## config.mk

```make
export PLATFORM = ihp-sg13g2
export DESIGN_NAME = uart_tx_param
export DESIGN_NICKNAME = d
export VERILOG_FILES = /design/src/rtl/uart_tx_param.sv
export SDC_FILE = /design/constraint.sdc
export NUM_CORES = 1
export LEC_CHECK = 0
export BUFFER_PORTS_ARGS = -buffer_cell sg13g2_buf_2
export CAP_MARGIN = 40
export CORE_AREA = 17 17 85 88
export DETAILED_ROUTE_END_ITERATION = 10
export DIE_AREA = 0 0 102 105
export PLACE_DENSITY = 0.76
export SLEW_MARGIN = 20
export SYNTH_ARGS = -nofsm -noshare
export SYNTH_HDL_FRONTEND = slang
export SYNTH_SLANG_ARGS = --single-unit
```

## constraint.sdc

```tcl
create_clock -name clk -period 1.1 [get_ports clk]
set_input_delay 0.055 -clock clk [delete_from_list [all_inputs] [get_ports clk]]
set_output_delay 0.055 -clock clk [all_outputs]
set_load 0.05 [all_outputs]
```

## src/rtl/uart_tx_param.sv

```systemverilog
// UART transmit engine: start, DATA_W data bits LSB first, optional parity, 1 or 2 stop bits.
// Define UART_TX_FIFO_EN to put a FIFO_DEPTH-word input FIFO in front of the engine.
module uart_tx_param #(
    parameter int DATA_W     = 8,
    parameter int FIFO_DEPTH = 4
) (
    input  logic              clk,
    input  logic              rst,
    input  logic              bit_ce,
    input  logic              tx_valid,
    input  logic [DATA_W-1:0] tx_data,
    output logic              tx_rdy,
    input  logic [1:0]        par_mode,
    input  logic              stop2,
    output logic              txd,
    output logic              tx_busy
);
    // state  | meaning
    // IDLE   | line high, waiting for a word
    // WCE    | word loaded, waiting for the first bit tick
    // START  | start bit on the line
    // DATA   | data bits, LSB first
    // PAR    | parity bit
    // STOP1  | first stop bit
    // STOP2  | second stop bit
    localparam int CNT_W = $clog2(DATA_W);

    if (DATA_W < 5 || DATA_W > 9 || FIFO_DEPTH < 2 || (FIFO_DEPTH & (FIFO_DEPTH - 1)) != 0) begin : g_param_check
        $error("uart_tx_param: illegal DATA_W or FIFO_DEPTH");
    end

    typedef enum logic [2:0] {
        S_IDLE, S_WCE, S_START, S_DATA, S_PAR, S_STOP1, S_STOP2
    } state_t;

    state_t            state;
    logic [DATA_W-1:0] shifter;
    logic [CNT_W-1:0]  bit_cnt;
    logic              par_bit;
    logic [1:0]        mode_q;
    logic              stop2_q;
    logic              word_avail;
    logic [DATA_W-1:0] word;
    logic              load;
    logic              par_next;

    assign load = (state == S_IDLE) && word_avail;

`ifdef UART_TX_FIFO_EN
    localparam int PTR_W = $clog2(FIFO_DEPTH);

    logic [DATA_W-1:0] mem [FIFO_DEPTH];
    logic [PTR_W-1:0]  wr_ptr;
    logic [PTR_W-1:0]  rd_ptr;
    logic [PTR_W:0]    count;
    logic [PTR_W:0]    count_next;
    logic              push;

    assign push       = tx_valid && tx_rdy;
    assign word_avail = (count != '0);
    assign word       = mem[rd_ptr];

    always_comb begin
        count_next = count;
        if (push && !load)
            count_next = count + 1'b1;
        else if (load && !push)
            count_next = count - 1'b1;
    end

    always_ff @(posedge clk) begin
        if (push)
            mem[wr_ptr] <= tx_data;
    end

    always_ff @(posedge clk) begin
        if (rst) begin
            wr_ptr <= '0;
            rd_ptr <= '0;
            count  <= '0;
            tx_rdy <= 1'b1;
        end else begin
            if (push)
                wr_ptr <= wr_ptr + 1'b1;
            if (load)
                rd_ptr <= rd_ptr + 1'b1;
            count  <= count_next;
            tx_rdy <= (count_next != (PTR_W+1)'(FIFO_DEPTH));
        end
    end
`else
    logic frame_end;

    assign word_avail = tx_valid && tx_rdy;
    assign word       = tx_data;
    assign frame_end  = bit_ce && (((state == S_STOP1) && !stop2_q) || (state == S_STOP2));

    // Without a FIFO the handshake cycle is the load cycle itself.
    always_ff @(posedge clk) begin
        if (rst)
            tx_rdy <= 1'b1;
        else if (load)
            tx_rdy <= 1'b0;
        else if (frame_end)
            tx_rdy <= 1'b1;
    end
`endif

    always_comb begin
        case (par_mode)
            2'b01:   par_next = ^word;
            2'b10:   par_next = ~^word;
            2'b11:   par_next = 1'b1;
            default: par_next = 1'b0;
        endcase
    end

    always_ff @(posedge clk) begin
        if (rst) begin
            state   <= S_IDLE;
            txd     <= 1'b1;
            tx_busy <= 1'b0;
            bit_cnt <= '0;
            shifter <= '0;
            par_bit <= 1'b0;
            mode_q  <= 2'b00;
            stop2_q <= 1'b0;
        end else begin
            case (state)
                S_IDLE: begin
                    if (word_avail) begin
                        shifter <= word;
                        par_bit <= par_next;
                        mode_q  <= par_mode;
                        stop2_q <= stop2;
                        tx_busy <= 1'b1;
                        if (bit_ce) begin
                            txd   <= 1'b0;
                            state <= S_START;
                        end else begin
                            state <= S_WCE;
                        end
                    end
                end
                S_WCE: begin
                    if (bit_ce) begin
                        txd   <= 1'b0;
                        state <= S_START;
                    end
                end
                S_START: begin
                    if (bit_ce) begin
                        txd     <= shifter[0];
                        shifter <= {1'b0, shifter[DATA_W-1:1]};
                        state   <= S_DATA;
                    end
                end
                S_DATA: begin
                    if (bit_ce) begin
                        // bit_cnt counts data bits already completed on the line
                        if (bit_cnt == CNT_W'(DATA_W - 1)) begin
                            bit_cnt <= '0;
                            if (mode_q != 2'b00) begin
                                txd   <= par_bit;
                                state <= S_PAR;
                            end else begin
                                txd   <= 1'b1;
                                state <= S_STOP1;
                            end
                        end else begin
                            bit_cnt <= bit_cnt + 1'b1;
                            txd     <= shifter[0];
                            shifter <= {1'b0, shifter[DATA_W-1:1]};
                        end
                    end
                end
                S_PAR: begin
                    if (bit_ce) begin
                        txd   <= 1'b1;
                        state <= S_STOP1;
                    end
                end
                S_STOP1: begin
                    if (bit_ce) begin
                        if (stop2_q) begin
                            state <= S_STOP2;
                        end else begin
                            state   <= S_IDLE;
                            tx_busy <= 1'b0;
                        end
                    end
                end
                S_STOP2: begin
                    if (bit_ce) begin
                        state   <= S_IDLE;
                        tx_busy <= 1'b0;
                    end
                end
                default: state <= S_IDLE;
            endcase
        end
    end
endmodule
```

## ihp-sg13g2_excerpts/config.mk

```make
# From ihp-sg13g2/config.mk (excerpt)
# A value set with ?= is a default, which the design's own settings replace.
export DONT_USE_CELLS += \
sg13g2_lgcp_1 \
sg13g2_sighold \
sg13g2_slgcp_1 \
sg13g2_dfrbp_2
export MIN_ROUTING_LAYER    ?= Metal2
export MAX_ROUTING_LAYER    ?= Metal5
```

## ihp-sg13g2_excerpts/tech.lef

```lef
# From ihp-sg13g2/lef/sg13g2_tech.lef (excerpt)
LAYER Metal1
  TYPE ROUTING ;
  DIRECTION HORIZONTAL ;
  PITCH 0.42 ;
  WIDTH 0.16 ;
END Metal1
LAYER Metal2
  TYPE ROUTING ;
  DIRECTION VERTICAL ;
  PITCH 0.48 ;
  WIDTH 0.20 ;
END Metal2
LAYER Metal3
  TYPE ROUTING ;
  DIRECTION HORIZONTAL ;
  PITCH 0.42 ;
  WIDTH 0.20 ;
END Metal3
LAYER Metal4
  TYPE ROUTING ;
  DIRECTION VERTICAL ;
  PITCH 0.48 ;
  WIDTH 0.20 ;
END Metal4
LAYER Metal5
  TYPE ROUTING ;
  DIRECTION HORIZONTAL ;
  PITCH 0.42 ;
  WIDTH 0.20 ;
END Metal5
# From ihp-sg13g2/lef/sg13g2_stdcell.lef (excerpt)
SITE CoreSite
  CLASS CORE ;
  SIZE 0.48 BY 3.78 ;
END CoreSite
```

## ihp-sg13g2_excerpts/setRC.tcl

```tcl
# From ihp-sg13g2/setRC.tcl (excerpt)
# kohm/um and pF/um, for estimates until the routed wires are extracted.
set_layer_rc -layer Metal2 -resistance 2.53519E-03 -capacitance 1.69121E-04
set_layer_rc -layer Metal3 -resistance 1.54329E-03 -capacitance 1.82832E-04
set_layer_rc -layer Metal4 -resistance 6.31424E-04 -capacitance 1.66454E-04
set_layer_rc -layer Metal5 -resistance 6.84051E-04 -capacitance 8.57431E-05
set_wire_rc -signal -resistance 2.07259E-03 -capacitance 1.73072E-04
set_wire_rc -clock -resistance 2.48603E-03 -capacitance 1.44812E-04
```

## ihp-sg13g2_excerpts/cells.lib

```liberty
/* Parts of the Liberty data used for synthesis and timing (excerpt, values as in the source). It
   holds, for a selection of cell families, the type with the most instances after synthesis. Some
   cells of the worst setup path after synthesis are included. Delay tables are given for some arcs
   of that path, cut to the rows and columns near its slews and loads. Of an arc's conditions, only
   those that set its delay on the path are kept. Further tables are examples, with their first few
   index points only. Other cells, attributes and tables are omitted. */
/* ihp-sg13g2/lib/sg13g2_stdcell_typ_1p20V_25C.lib */
library (sg13g2_stdcell_typ_1p20V_25C) {
  delay_model : table_lookup;
  capacitive_load_unit (1,pf);
  leakage_power_unit : "1pW";
  time_unit : "1ns";
  voltage_unit : "1V";
  nom_temperature : 25;
  nom_voltage : 1.2;
  operating_conditions (sg13g2_stdcell_typ_1p20V_25C) {
    process : 1;
    temperature : 25;
    voltage : 1.2;
  }
  lu_table_template (TIMING_DELAY_7x7ds1) {
    variable_1 : input_net_transition;
    variable_2 : total_output_net_capacitance;
  }
  power_lut_template (passive_POWER_7x1ds1) {
    variable_1 : input_transition_time;
  }
  cell (sg13g2_a21o_1) {
    area : 12.7008;
    pin (X) {
      direction : "output";
      function : "((A1*A2)+B1)";
      timing () {
        related_pin : "A1";
        timing_sense : positive_unate;
        timing_type : combinational;
        when : "!B1";
        cell_fall (TIMING_DELAY_7x7ds1) {
          index_1 ("0.0186, 0.0966, 0.174, 0.3294");
          index_2 ("0.001, 0.0234, 0.039");
          values ( \
            "0.0920313, 0.15567, 0.191379", \
            "0.121914, 0.18623, 0.222115", \
            "0.142003, 0.208081, 0.244239", \
            "0.171254, 0.24099, 0.277612" \
          );
        }
      }
    }
    pin (A1) {
      direction : "input";
      capacitance : 0.00271758;
      rise_capacitance : 0.00270998;
      fall_capacitance : 0.00272519;
    }
    pin (A2) {
      direction : "input";
      capacitance : 0.00280734;
      rise_capacitance : 0.00285139;
      fall_capacitance : 0.00276328;
    }
    pin (B1) {
      direction : "input";
      capacitance : 0.00263163;
      rise_capacitance : 0.00269596;
      fall_capacitance : 0.00256731;
    }
  }
  cell (sg13g2_a21oi_1) {
    area : 9.072;
    cell_leakage_power : 114.477;
    pin (Y) {
      direction : "output";
      function : "!((A1*A2)+B1)";
    }
    pin (A1) {
      direction : "input";
      capacitance : 0.00301392;
      rise_capacitance : 0.00298592;
      fall_capacitance : 0.00304192;
    }
    pin (A2) {
      direction : "input";
      capacitance : 0.00304949;
      rise_capacitance : 0.00309582;
      fall_capacitance : 0.00300316;
    }
    pin (B1) {
      direction : "input";
      capacitance : 0.00287829;
      rise_capacitance : 0.0029488;
      fall_capacitance : 0.00280779;
    }
  }
  cell (sg13g2_buf_8) {
    area : 23.5872;
    pin (X) {
      direction : "output";
      function : "A";
      timing () {
        related_pin : "A";
        timing_sense : positive_unate;
        timing_type : combinational;
        cell_rise (TIMING_DELAY_7x7ds1) {
          index_1 ("0.0966, 0.174");
          index_2 ("0.001, 0.1872");
          values ( \
            "0.0936785, 0.167695", \
            "0.118276, 0.194256" \
          );
        }
      }
    }
    pin (A) {
      direction : "input";
      capacitance : 0.00856578;
      rise_capacitance : 0.00870885;
      fall_capacitance : 0.00842272;
    }
  }
  cell (sg13g2_dfrbpq_1) {
    area : 48.9888;
    cell_leakage_power : 510.516;
    pin (Q) {
      direction : "output";
      function : "IQ";
      timing () {
        related_pin : "CLK";
        timing_sense : non_unate;
        timing_type : rising_edge;
        cell_rise (TIMING_DELAY_7x7ds1) {
          index_1 ("0.0186, 0.0966");
          index_2 ("0.039, 0.0648, 0.108");
          values ( \
            "0.264872, 0.336742, 0.456284", \
            "0.303134, 0.374646, 0.494267" \
          );
        }
      }
    }
    pin (CLK) {
      direction : "input";
      capacitance : 0.00276968;
      rise_capacitance : 0.00296935;
      fall_capacitance : 0.00253673;
      internal_power () {
        rise_power (passive_POWER_7x1ds1) {
          index_1 ("0.0186, 0.0966");
          values ( \
            "0.0110468, 0.0106605" \
          );
        }
      }
    }
    pin (D) {
      direction : "input";
      capacitance : 0.00141962;
      rise_capacitance : 0.00140953;
      fall_capacitance : 0.00142972;
    }
    pin (RESET_B) {
      direction : "input";
      capacitance : 0.00508666;
      rise_capacitance : 0.00509659;
      fall_capacitance : 0.00507838;
    }
    ff (IQ,IQN) {
      clear : "RESET_B'";
      clocked_on : "CLK";
      next_state : "D";
    }
  }
  cell (sg13g2_mux2_1) {
    area : 18.144;
    cell_leakage_power : 246.339;
    pin (X) {
      direction : "output";
      function : "(!S*A0)+(S*A1)";
    }
    pin (A0) {
      direction : "input";
      capacitance : 0.00278055;
      rise_capacitance : 0.00282301;
      fall_capacitance : 0.00273808;
    }
    pin (A1) {
      direction : "input";
      capacitance : 0.00288461;
      rise_capacitance : 0.0029269;
      fall_capacitance : 0.00284232;
    }
    pin (S) {
      direction : "input";
      capacitance : 0.00505031;
      rise_capacitance : 0.00509659;
      fall_capacitance : 0.00500403;
    }
  }
  cell (sg13g2_nand2_1) {
    area : 7.2576;
    cell_leakage_power : 81.2456;
    pin (Y) {
      direction : "output";
      function : "!(A*B)";
    }
    pin (A) {
      direction : "input";
      capacitance : 0.00288593;
      rise_capacitance : 0.00292764;
      fall_capacitance : 0.00284422;
    }
    pin (B) {
      direction : "input";
      capacitance : 0.00297812;
      rise_capacitance : 0.00309603;
      fall_capacitance : 0.0028602;
    }
  }
  cell (sg13g2_nand3_1) {
    area : 9.072;
    pin (Y) {
      direction : "output";
      function : "!(A*B*C)";
      timing () {
        related_pin : "B";
        timing_sense : negative_unate;
        timing_type : combinational;
        cell_fall (TIMING_DELAY_7x7ds1) {
          index_1 ("0.0186, 0.0966, 0.174");
          index_2 ("0.001, 0.0234, 0.039");
          values ( \
            "0.0533148, 0.188643, 0.281644", \
            "0.0793009, 0.223065, 0.316535", \
            "0.0964369, 0.254611, 0.349713" \
          );
        }
      }
    }
    pin (A) {
      direction : "input";
      capacitance : 0.00287977;
      rise_capacitance : 0.00291574;
      fall_capacitance : 0.0028438;
    }
    pin (B) {
      direction : "input";
      capacitance : 0.00300949;
      rise_capacitance : 0.00311491;
      fall_capacitance : 0.00290407;
    }
    pin (C) {
      direction : "input";
      capacitance : 0.00297917;
      rise_capacitance : 0.00310025;
      fall_capacitance : 0.00285809;
    }
  }
  cell (sg13g2_nor2_1) {
    area : 7.2576;
    cell_leakage_power : 82.9235;
    pin (Y) {
      direction : "output";
      function : "!(A+B)";
    }
    pin (A) {
      direction : "input";
      capacitance : 0.00304068;
      rise_capacitance : 0.00301218;
      fall_capacitance : 0.00306918;
    }
    pin (B) {
      direction : "input";
      capacitance : 0.00291906;
      rise_capacitance : 0.00299277;
      fall_capacitance : 0.00284534;
    }
  }
}
```

Word level (Yosys, flattened, before mapping)
Index checks and enable logic that the tools add are counted.

Flip-flop bits (word level): 21. Output and inout port bits: 3. Logic and storage cells: 84.

$add $sub $neg: 1. Equality and inequality tests: 20. Muxes and demuxes: 34. Reduce and logical (&&, ||, !) cells: 20.

Operators by type and width (number): $mux W8 (4); $mux W3 (10); $pmux W8 S3 (1); $pmux W3 S7 (1); $ne A2 B2 Y1 const B (10); $reduce_and A5 Y1 (3); $mux W1 (14); $eq A3 B3 Y1 const B (4); $reduce_and A8 Y1 (1); $reduce_xnor A8 Y1 (1); $reduce_xor A8 Y1 (1); $eq A3 B2 Y1 const B (2); $pmux W1 S3 (2); $reduce_bool A3 Y1 (2); $pmux W1 S5 (1); $reduce_bool A5 Y1 (1); $eq A2 B2 Y1 const B (2); $logic_and A1 B1 Y1 (4); $reduce_and A2 Y1 (2); $reduce_bool A2 Y1 (2); $add A3 B1 Y3 const B (1); $eq A3 B1 Y1 const B (1); $logic_not A3 Y1 (1); $eq A2 B1 Y1 const B (1); other kinds (3) (3).

Logic depth before layout (Yosys ltp)
Depth in word-level cells: 6. Mapped depth: 7.

Least setup slack after synthesis
OpenSTA, ideal clock, no wires.

Path kind: register to register. Start: reg tx_rdy. End: reg shifter[7]. Library setup time: 0.126 ns. Data arrival time: 1.038 ns. Required time: 0.974 ns. Setup slack: -0.064 ns. Cell stages (with the launch flop): 7. Cells stage by stage: dfrbpq_1 > nand3b_1 > a21o_1 > a21oi_2 > buf_8 > nand3_1 > a21oi_1.

Cells in the longest elaborated chain, start to end: 3.

RTL lines: start, declared (RTL line 12) `output logic tx_rdy,`; start signal, assigned (RTL line 101) `tx_rdy <= 1'b1;`; start signal, assigned (RTL line 103) `tx_rdy <= 1'b0;`; start signal, assigned (RTL line 105) `tx_rdy <= 1'b1;`; $logic_and A1 B1 Y1 (RTL line 94) `assign word_avail = tx_valid && tx_rdy;`; $ne A2 B2 Y1 (no source line); $reduce_and A5 Y1 (no source line); end signal, assigned (RTL line 132) `shifter <= word;`; end signal, assigned (RTL line 154) `shifter <= {1'b0, shifter[DATA_W-1:1]};`; end signal, assigned (RTL line 173) `shifter <= {1'b0, shifter[DATA_W-1:1]};`; end, declared (RTL line 37) `logic [DATA_W-1:0] shifter;`.

Every way passes these cells. A chain may end at the register's enable or synchronous reset.

Worst setup path in the final report
Start: reg state[1]. End: reg shifter[6].

Cells in the longest elaborated chain, start to end: 3.

RTL lines: start, declared (RTL line 36) `state_t state;`; start signal, assigned (RTL line 120) `state <= S_IDLE;`; start signal, assigned (RTL line 139) `state <= S_START;`; start signal, assigned (RTL line 141) `state <= S_WCE;`; $eq A3 B2 Y1 / $logic_not A3 Y1 (equally long branches) (RTL line 129) `case (state)`; $ne A2 B2 Y1 (no source line) / $reduce_bool A3 Y1 (equally long branches); $reduce_and A5 Y1 (no source line).

Parallel ways exist; a longest one is shown, timed or not.

Use of the excerpt's cells after synthesis
Cells by type: dfrbpq_1 (number 21, area 1028.8 sq um); a21oi_1 (number 19, area 172.4 sq um); nand2_1 (number 16, area 116.1 sq um); nor2_1 (number 13, area 94.3 sq um); mux2_1 (number 10, area 181.4 sq um); nand3_1 (number 7, area 63.5 sq um); a21o_1 (number 2, area 25.4 sq um); buf_8 (number 1, area 23.6 sq um); other types (16) (number 61, area 615.0 sq um); all cells (number 150, area 2320.5 sq um).

Worst setup path after synthesis, arc by arc
OpenSTA, ideal clock, no wires.

Path kind: register to register. Launch clock arrival: 0.0000 ns.

Arcs: dfrbpq_1 (timing arc CLK -> Q, edges rise -> rise, input transition 0.0000 ns, load 0.0583 pF, arc delay 0.3097 ns, arrival at the output 0.3097 ns); nand3b_1 (timing arc B -> Y, edges rise -> fall, input transition 0.2431 ns, load 0.0140 pF, arc delay 0.2089 ns, arrival at the output 0.5185 ns); a21o_1 (timing arc A1 -> X, edges fall -> fall, input transition 0.1634 ns, load 0.0059 pF, arc delay 0.1536 ns, arrival at the output 0.6721 ns); a21oi_2 (timing arc A1 -> Y, edges fall -> rise, input transition 0.0372 ns, load 0.0223 pF, arc delay 0.1127 ns, arrival at the output 0.7848 ns); buf_8 (timing arc A -> X, edges rise -> rise, input transition 0.1217 ns, load 0.0282 pF, arc delay 0.1125 ns, arrival at the output 0.8974 ns); nand3_1 (timing arc B -> Y, edges rise -> fall, input transition 0.0321 ns, load 0.0030 pF, arc delay 0.0700 ns, arrival at the output 0.9674 ns); a21oi_1 (timing arc A2 -> Y, edges fall -> rise, input transition 0.0553 ns, load 0.0014 pF, arc delay 0.0706 ns, arrival at the output 1.0381 ns).

Data arrival time: 1.0381 ns. Required time: 0.9739 ns. Setup slack: -0.0642 ns.

==> results.yml <==
setup_path:
  path_class: "reg2reg"
  rr_endpoint: "shifter[6]$_SDFFE_PP0P_"
  cp_top_family: "compound AO/OA/AOI/OAI gates"
  r2r-start: "state[1]$_SDFFE_PP0P_"
  reg2reg_slack_ns: 0.03
  worst_path_largest_cell_delay_ns: 0.22
  reg2reg_depth: 7
  worstSetupEndpointType: "register"
  cp_max_fo: 8
  cp_cell_sequence: "buf_1 -> nand2_1 -> a21o_1 -> a21oi_2 -> buf_8 -> nand2_1 -> a21oi_2"
  worst_ep_required_time_ns: 1.18
  critPathArrivalTime_ns: 1.16
  startpoint_type: "register"
  cp_num_cells: 7
  cp_num_buf_inv: 2
  cp_slowest_cell: "dfrbpq_2"
sta:
  setup-tns-final_ns: 0
  final_max_slew_viol_count: 0
  skew_ns: 0.00264
  drv_fanout: 0
  rsz0062_at_grt: "true"
  fin_crit_sh: 0.976
  slew_headroom: 0.913
  tightest_slew_ns: 0.219
  hold_viol_final: 0
  fmaxAchievable_mhz: 931
  fin_crit_ns: 1.07
  postLayoutSetupSlackWorst_ns: 0.0264
  setup_viol: 0
yosys:
  synthXorXnorAreaFrac: 0.0626
  synth_area_um2: 2320
  yosysUniqueCellTypes: 24
  synth-seq-area-share: 0.443
  ys_warn_count: 1
  synthCells: 150
  synth_compound_area_frac: 0.145
  synth_comb_area_leader: "simple AND/OR/NAND/NOR gates"
  synth.area.top_cells: "dfrbpq_1 (44%), mux2_1 (7.8%), a21oi_1 (7.4%)"
  yosys.area_share.simple: 0.213
  synth_area_per_cell_um2: 15.5
  ys_ff_latch: 21
  yosys.area.top_type_share: 0.443
  synthMuxAreaShare: 0.0782
  yosys.area.top_type: "dfrbpq_1"
place:
  place.gp.congestion: 0.511
  io_buffers: 17
  dpl-instance-area_um2: 2670
  dp_hpwl_um: 3230
  preCtsSetupSlack_ns: 0.0201
drt:
  drt_iter0_drc: 93
  drc: 0
  wl_um: 4370
  wl_per_cell_um: 20.2
  vias: 1189
  drt-vias-per-instance: 5.50
  firstDrtPassIters: 4
  ant_nets: 0
floorplan:
  placementRows: 18
  start_util: 0.504
  die_x_um: 102
  die_h_um: 105
  taps: 0
  dieArea_um2: 10700
  core-area_um2: 4600
  num_io_pins: 18
grt:
  antenna_found_initial: 0
  grt_max_degree: 9
  grt_pass1_vias: 1180
  grt_pass1_wl_um: 7010
  track_usage: 0.0593
  grt_overflow: 0
pwr:
  clkPwrFrac: 0.099
  p_int_w: 0.00196
  p_sw_frac: 0.294
  switchingPower_w: 0.000814
  irDropWorstVdd_uv: 8570
  leakage_nw: 120
  cellPowerDensity_nw_per_um2: 950
  power.share.sequential: 0.491
  combPwrFrac: 0.410
cts:
  clk_path_buf_depth: 2
  clkSinkCount: 21
  clk_latency_ns: 0.20
  numCtsBuffers: 5
  tritoncts: "built"
  clockRootBuffer: "buf_2"
  ctsHtreeMaxLevel: 2
  path_clk_slew_ns: 0.07
cells_and_area:
  fin_area_um2: 2920
  fin_util: 0.633
  layout_commonest_cell: "buf_2"
  area_growth_pct: 25.6
  nNetsFinal: 230
  final_cell_mix: "buf_2 (26), tiehi (21), buf_1 (20)"
  layout-drive-gt1-share: 0.208
  antenna_cells: 0
min_path:
  min-delay-start: "par_mode[1]"
  min_to: "mode_q[1]$_SDFFE_PP0P_"
  hold_depth: 3
  hold_class: "in2reg"
run_status:
  status: "complete, no violations"
flow_run:
  maxCapViolCount: 0
-- worst register-to-register path: cells and delay by family, from the launching register on --
kind | cells | stage delay (ns)
AND/OR/NAND/NOR | 2 | 0.19
AO/OA/AOI/OAI | 3 | 0.35
flip-flops | 1 | 0.22
buffers and inverters | 2 | 0.20
-- cell families (layout without fill, tap and decap cells) --
| group | count (synthesis) | in the layout |
|---|---|---|
| AO/OA/AOI/OAI | 34 | 34 |
| flip-flops | 21 | 21 |
| XOR/XNOR | 10 | 10 |
| other | 1 | 21 |
| multiplexers | 10 | 10 |
| AND/OR/NAND/NOR | 59 | 59 |
| buffers and inverters | 15 | 61 |
-- flip-flops by register name, indices dropped and copies added, names as in the netlist --
signal   flops
stop2_q      1
mode_q       2
bit_cnt      3
tx_rdy       1
shifter      8
txd          1
tx_busy      1
par_bit      1
state        3
-- what timing repair did --
item | CTS | global route
endpoints found under the setup margin | 4 | 17
pin swaps | 0 | 6
endpoints found under the hold margin | 1 | 0
setup buffers | 2 | 8
resized for setup | 0 | 21
hold buffers | 1 | 0
-- through the flow --
| step | cells | hold slack [ns] | total power, W |
|---|---|---|---|
| global placement | 197 | 0.209 | 0.00228 |
| detailed placement | 197 | 0.211 | 0.00231 |
| CTS | 208 | 0.00918 | 0.00259 |
| floorplan | 170 | 0.152 | 0.00212 |
| finish | 216 | 0.0294 | 0.00277 |
| global route | 216 | 0.00745 | 0.00293 |
-- final cells by class --
| class | count | area [um^2] |
|---|---|---|
| Fill cell | 245 | 1690 |
| Multi-Input combinational cell | 113 | 1210 |
| Sequential cell | 21 | 1030 |
| Timing Repair Buffer | 45 | 414 |
| Tie cell | 21 | 152 |
| Clock buffer | 5 | 45.4 |
| Inverter | 8 | 43.5 |
| Clock inverter | 3 | 16.3 |
-- how the worst max path moves through the flow --
stage                                from                       to  slack [ns]
floorplan             tx_rdy$_SDFFE_PP1P_  shifter[7]$_SDFFE_PP0P_        0.04
detailed placement  state[1]$_SDFFE_PP0P_  shifter[0]$_SDFFE_PP0P_        0.02
global route        state[1]$_SDFFE_PP0P_  shifter[6]$_SDFFE_PP0P_       -0.08
global placement    state[1]$_SDFFE_PP0P_    state[1]$_SDFFE_PP0P_        0.08
finish              state[1]$_SDFFE_PP0P_  shifter[6]$_SDFFE_PP0P_        0.03
CTS                 state[1]$_SDFFE_PP0P_  shifter[1]$_SDFFE_PP0P_        0.03
-- metal layers --
layer	vias to the layer above	global-route usage	wire length, um
Metal1	632	-	-
Metal3	32	0.0828	1730
Metal4	0	0	151
Metal2	525	0.168	2480
Metal5	-	0	0
-- power groups by stage --
stage / logic (W) / clock network, W / registers (W)
final: 0.00114 / 0.000274 / 0.00136
after global routing: 0.00124 / 0.000314 / 0.00137
after CTS: 0.000949 / 0.000287 / 0.00136
after detailed placement: 0.000928 / 0 / 0.00138
after global placement: 0.000906 / 0 / 0.00137
after floorplan: 0.000718 / 0 / 0.00140
-- Yosys cell counts --
cell type and count:
nand3b_1 3, a21oi_2 1, buf_2 2, nor2_1 13
a21oi_1 19, inv_1 8, nand2_1 16, and2_1 1
buf_4 2, dfrbpq_1 21, nor3_1 4, xnor2_1 8
buf_1 2, o21ai_1 8, mux2_1 10, a221oi_1 2
buf_8 1, tiehi 1, or2_1 1, xor2_1 2
nand3_1 7, a22oi_1 2, nand2b_1 14, a21o_1 2
No activity file was read; power rests on OpenSTA's default activity.
